`config.mk`:
```
export PLATFORM = ihp-sg13g2
export DESIGN_NAME = divider_ctrl
export DESIGN_NICKNAME = d
export VERILOG_FILES = /design/src/rtl/divider_ctrl.sv
export SDC_FILE = /design/constraint.sdc
export NUM_CORES = 1
export LEC_CHECK = 0
export BUFFER_PORTS_ARGS = -buffer_cell sg13g2_buf_2
export CAP_MARGIN = 30
export CORE_UTILIZATION = 55
export DETAILED_ROUTE_END_ITERATION = 8
export PLACE_DENSITY = 0.86
export SYNTH_ARGS = -nofsm -noshare
export SYNTH_HDL_FRONTEND = slang
export SYNTH_SLANG_ARGS = --single-unit
```
`constraint.sdc`:
```
create_clock -name clock -period 3 [get_ports clock]
set_input_delay 0.15 -clock clock [delete_from_list [all_inputs] [get_ports clock]]
set_output_delay 0.15 -clock clock [all_outputs]
set_load 0.05 [all_outputs]
```
`src/rtl/divider_ctrl.sv`:
```
// Programmable clock divider: emits a one-cycle tick every N+1 cycles plus a 50%-duty div_clock.
// Ratio changes made while running are staged in a shadow register and applied at the next period end.
module divider_ctrl #(
  parameter int WIDTH = 17,
  parameter int CNT_W = 8
) (
  input  logic             clock,
  input  logic             reset,      // active low, asynchronous
  input  logic             cfg_valid,
  input  logic [WIDTH-1:0] cfg_div,
  output logic             cfg_ready,
  input  logic             start,
  input  logic             stop,
  output logic             tick,
  output logic             div_clock,
  output logic             busy,
  output logic [CNT_W-1:0] tick_count
);

  typedef enum logic [1:0] {
    IDLE      = 2'd0,
    RUN       = 2'd1,
    STOP_PEND = 2'd2
  } state_t;

  state_t           state_reg, state_next;
  logic [WIDTH-1:0] div_reg, div_next;
  logic [WIDTH-1:0] shadow_reg, shadow_next;
  logic [WIDTH-1:0] cnt_reg, cnt_next;
  logic             pend_reg, pend_next;
  logic             tick_reg, tick_next;
  logic             div_clock_reg, div_clock_next;
  logic             busy_reg, busy_next;
  logic [CNT_W-1:0] tick_count_reg, tick_count_next;

  logic active;
  logic period_end;
  logic cfg_fire;

  assign active     = (state_reg != IDLE);
  assign period_end = active && (cnt_reg == div_reg);
  assign cfg_ready  = active ? !pend_reg : 1'b1;
  assign cfg_fire   = cfg_valid && cfg_ready;

  assign tick       = tick_reg;
  assign div_clock  = div_clock_reg;
  assign busy       = busy_reg;
  assign tick_count = tick_count_reg;

  always_comb begin
    state_next      = state_reg;
    div_next        = div_reg;
    shadow_next     = shadow_reg;
    pend_next       = pend_reg;
    cnt_next        = cnt_reg;
    tick_next       = 1'b0;
    div_clock_next  = div_clock_reg;
    tick_count_next = tick_count_reg;

    case (state_reg)
      IDLE: begin
        cnt_next = '0;
        if (cfg_fire) begin
          div_next = cfg_div;
        end
        if (start && !stop) begin
          state_next      = RUN;
          tick_count_next = '0;
        end
      end

      RUN, STOP_PEND: begin
        if (period_end) begin
          tick_next       = 1'b1;
          cnt_next        = '0;
          div_clock_next  = !div_clock_reg;
          tick_count_next = tick_count_reg + CNT_W'(1);
          if (pend_reg) begin
            div_next  = shadow_reg;
            pend_next = 1'b0;
          end
        end else begin
          cnt_next = cnt_reg + WIDTH'(1);
        end

        // cfg_fire implies pend_reg is clear, so this never races the shadow load above
        if (cfg_fire) begin
          shadow_next = cfg_div;
          pend_next   = 1'b1;
        end

        if (state_reg == RUN) begin
          if (stop) begin
            state_next = STOP_PEND;
          end
        end else if (start) begin
          state_next = RUN;
        end else if (period_end) begin
          state_next = IDLE;
        end
      end

      default: begin
        state_next = IDLE;
        cnt_next   = '0;
      end
    endcase

    // A ratio staged on the final edge of a stop must not be stranded in the shadow
    if ((state_next == IDLE) && pend_next) begin
      div_next  = shadow_next;
      pend_next = 1'b0;
    end

    busy_next = (state_next != IDLE);
  end

  always_ff @(posedge clock or negedge reset) begin
    if (!reset) begin
      state_reg      <= IDLE;
      div_reg        <= '0;
      shadow_reg     <= '0;
      cnt_reg        <= '0;
      pend_reg       <= 1'b0;
      tick_reg       <= 1'b0;
      div_clock_reg  <= 1'b0;
      busy_reg       <= 1'b0;
      tick_count_reg <= '0;
    end else begin
      state_reg      <= state_next;
      div_reg        <= div_next;
      shadow_reg     <= shadow_next;
      cnt_reg        <= cnt_next;
      pend_reg       <= pend_next;
      tick_reg       <= tick_next;
      div_clock_reg  <= div_clock_next;
      busy_reg       <= busy_next;
      tick_count_reg <= tick_count_next;
    end
  end

endmodule

```
==> metrics.md <==
| Metric | Value |
|---|---|
| # setup viols final | 0 |
| Layout Cells excl Fill | 473 |
| Total track usage | 0.0779 |
| Final Max Tran Viols | 0 |
| Worst-Margin Slew | 449 ps |
| DRT Pass-1 Iters | 4 |
| Worst path arrival time | 2180 ps |
| I/O pins | 34 |
| Highest clock rate | 0.508 GHz |
| Tcrit/Tclk final | 0.656 |
| FF+latch count, synth | 65 |
| Final worst path period need | 1970 ps |
| Die area | 21100 µm² |
| Critical path endpoint category | flop |
| Die Ht | 145 µm |
| Max cap viols | 0 |
| Top_reg_cell synth | dfrbpq_1 |
| Wire length per cell | 24.1 µm |
| Nets | 482 |
| CTS root buffer | buf_4 |
| Worst Hold Class | in2async |
| Critical path class | reg2reg |
| Syn_nets | 414 |
| Clk pin slew, worst setup/hold paths | 30 ps |
| Detailed placement HPWL | 8.75 mm |
| Number of H-tree levels | 4 |
| Mapped Area | 6670 µm² |
| Ant diodes | 0 |
| Netlist cell types | 30 |
| Placer Congestion | 0.479 |
| Most common cell in the synthesized netlist | dfrbpq_1 |
| Hold Slack | 33.5 ps |
| Vias in the first global route | 2969 |
| Endpoints failing hold | 0 |
| Post-route DRC violation count | 0 |
| Worst skew pair latency | 330 ps |
| Starting density of the core | 0.576 |
| Initial antenna violation count | 0 |
| Final setup skew | 3.33 ps |
| Synth warn | 1 |
| Fin area | 7470 µm² |
| Final wirelength | 11.4 mm |
| Startpoint Class | flop |
| Max VDD drop | 8070 µV |
| Largest net degree at the start of global routing | 17 |
| Layout area overhead | 12.0% |
| P per Cell Area | 424 nW/µm² |
| Pre-CTS WS | 1080 ps |
| Leak | 294 nW |
| Post-CTS resize count | 0 |
| Placed cell area | 6980 µm² |
| Seq/Total Area, Yosys | 0.477 |
| Setup tns final | 0 ps |
| Clk buf depth | 2 |
| Inserted Clock Buffers | 17 |
| CP max FO | 8 |
| Cell count after placement | 440 |
| Synth top area cells | dfrbpq_1 48%, mux2_1 6.0%, xnor2_1 4.8%, a21oi_1 4.2%, a221oi_1 3.5% |
| Avg Inst Size Synth | 17.0 µm² |
| Yosys top cell area share | 0.477 |
| # Taps | 0 |
| Setup bufs post-CTS | 0 |
| Gate Count Post-Synth | 392 |
| Row cnt | 28 |
| Share of layout cells above drive strength 1 | 0.137 |
| Drt via density | 6.50 |
| Crit path required time | 3210 ps |
| Antenna-violating nets left | 0 |
| Detailed router's first-iteration violation count | 292 |
| First-pass GRT wire length | 18.8 mm |
| Slew margin rel. | 0.821 |
| Max-fanout violation count | 1 |
| Vias | 3075 |
| Core region area | 11600 µm² |
| GRT overflow | 0 |
| RSZ-0062 raised after global routing | false |
| Die Wd | 145 µm |
| Violated checks | fanout limit |
| Port buffer count | 33 |
| Commonest cells in the netlist | 65 x dfrbpq_1, 31 x a21oi_1, 27 x nand2_1, 25 x inv_1, 25 x o21ai_1 |
| Outcome | finished, violations left |
| Hold buffers post-CTS | 1 |
| Final worst setup slack | 1030 ps |
| Area leader, netlist | dfrbpq_1 |
| CTS Sinks | 65 |
| CTS tree | done |
## cell families (layout without fill, tap and decap cells)
family,after synthesis,in the layout,share of synthesized area
AND/OR/NAND/NOR,134,134,0.181
buffers and inverters,47,128,0.0593
multiplexers,22,22,0.0598
AO/OA/AOI/OAI,87,87,0.143
XOR/XNOR,37,37,0.0805
flip-flops,65,65,0.477
## cell type report
type / instances / area, µm²
multi-input combinational: 280 / 3090
clock inverter: 15 / 81.6
inverter: 25 / 136
fill: 588 / 4110
sequential: 65 / 3180
clock buffer: 17 / 392
timing repair buffer: 71 / 586
## routing by layer
layer   share of wire  track usage  routed length (µm)  vias to the layer above
Metal5         0.0020            0                  23                        -
Metal4          0.051            0                 580                        5
Metal3           0.43        0.115                4870                      113
Metal2           0.52        0.209                5920                     1396
Metal1              -            -                   -                     1561
## where the power goes
group	total, mW	internal [mW]	switching, mW
clock	0.671	0.417	0.254
combinational	0.835	0.359	0.477
sequential	1.66	1.54	0.122
## critical path, cell delays in order, from the launching register on
cell	delay, ps
dfrbpq_1	240
buf_1	160
nor2_1	90
nand2b_1	130
or4_1	320
o21ai_1	310
and2_1	240
buf_1	260
a21oi_2	100
## path summary, 6_finish.rpt
| kind | startpoint | endpoint | slack (ps) | cells after the start |
|---|---|---|---|---|
| max | state_reg[0] | div_reg[13] | 1030 | 8 |
| min | reset | cnt_reg[12] | 30 | 1 |
| max reg2reg | state_reg[0] | div_reg[13] | 1030 | 8 |
| min reg2reg | div_clock | div_clock | 300 | 1 |
| max in group asynchronous | reset | shadow_reg[4] | 2090 | 5 |
| min in group clock | cfg_div[0] | shadow_reg[0] | 40 | 3 |
## metrics by stage
step | total power, mW | utilization
after global placement | 2.45 | 0.603
final | 3.17 | 0.645
after floorplan | 2.31 | -
after CTS | 3.17 | 0.645
after detailed placement | 2.49 | 0.603
after global routing | 3.32 | 0.645
## cells in the final DEF, fill, tap and decap left out, drive strengths merged, types with 15 or more instances in the layout
| cell | Yosys | final |
|---|---|---|
| o21ai | 25 | 25 |
| buf | 22 | 87 |
| nand3 | 23 | 23 |
| xor2 | 15 | 15 |
| a221oi | 16 | 16 |
| nand2 | 27 | 27 |
| nor2b | 19 | 19 |
| dfrbpq | 65 | 65 |
| xnor2 | 22 | 22 |
| mux2 | 22 | 22 |
| nor2 | 24 | 24 |
| inv | 25 | 40 |
| a21oi | 43 | 43 |
(Power assumes the default switching activity.)
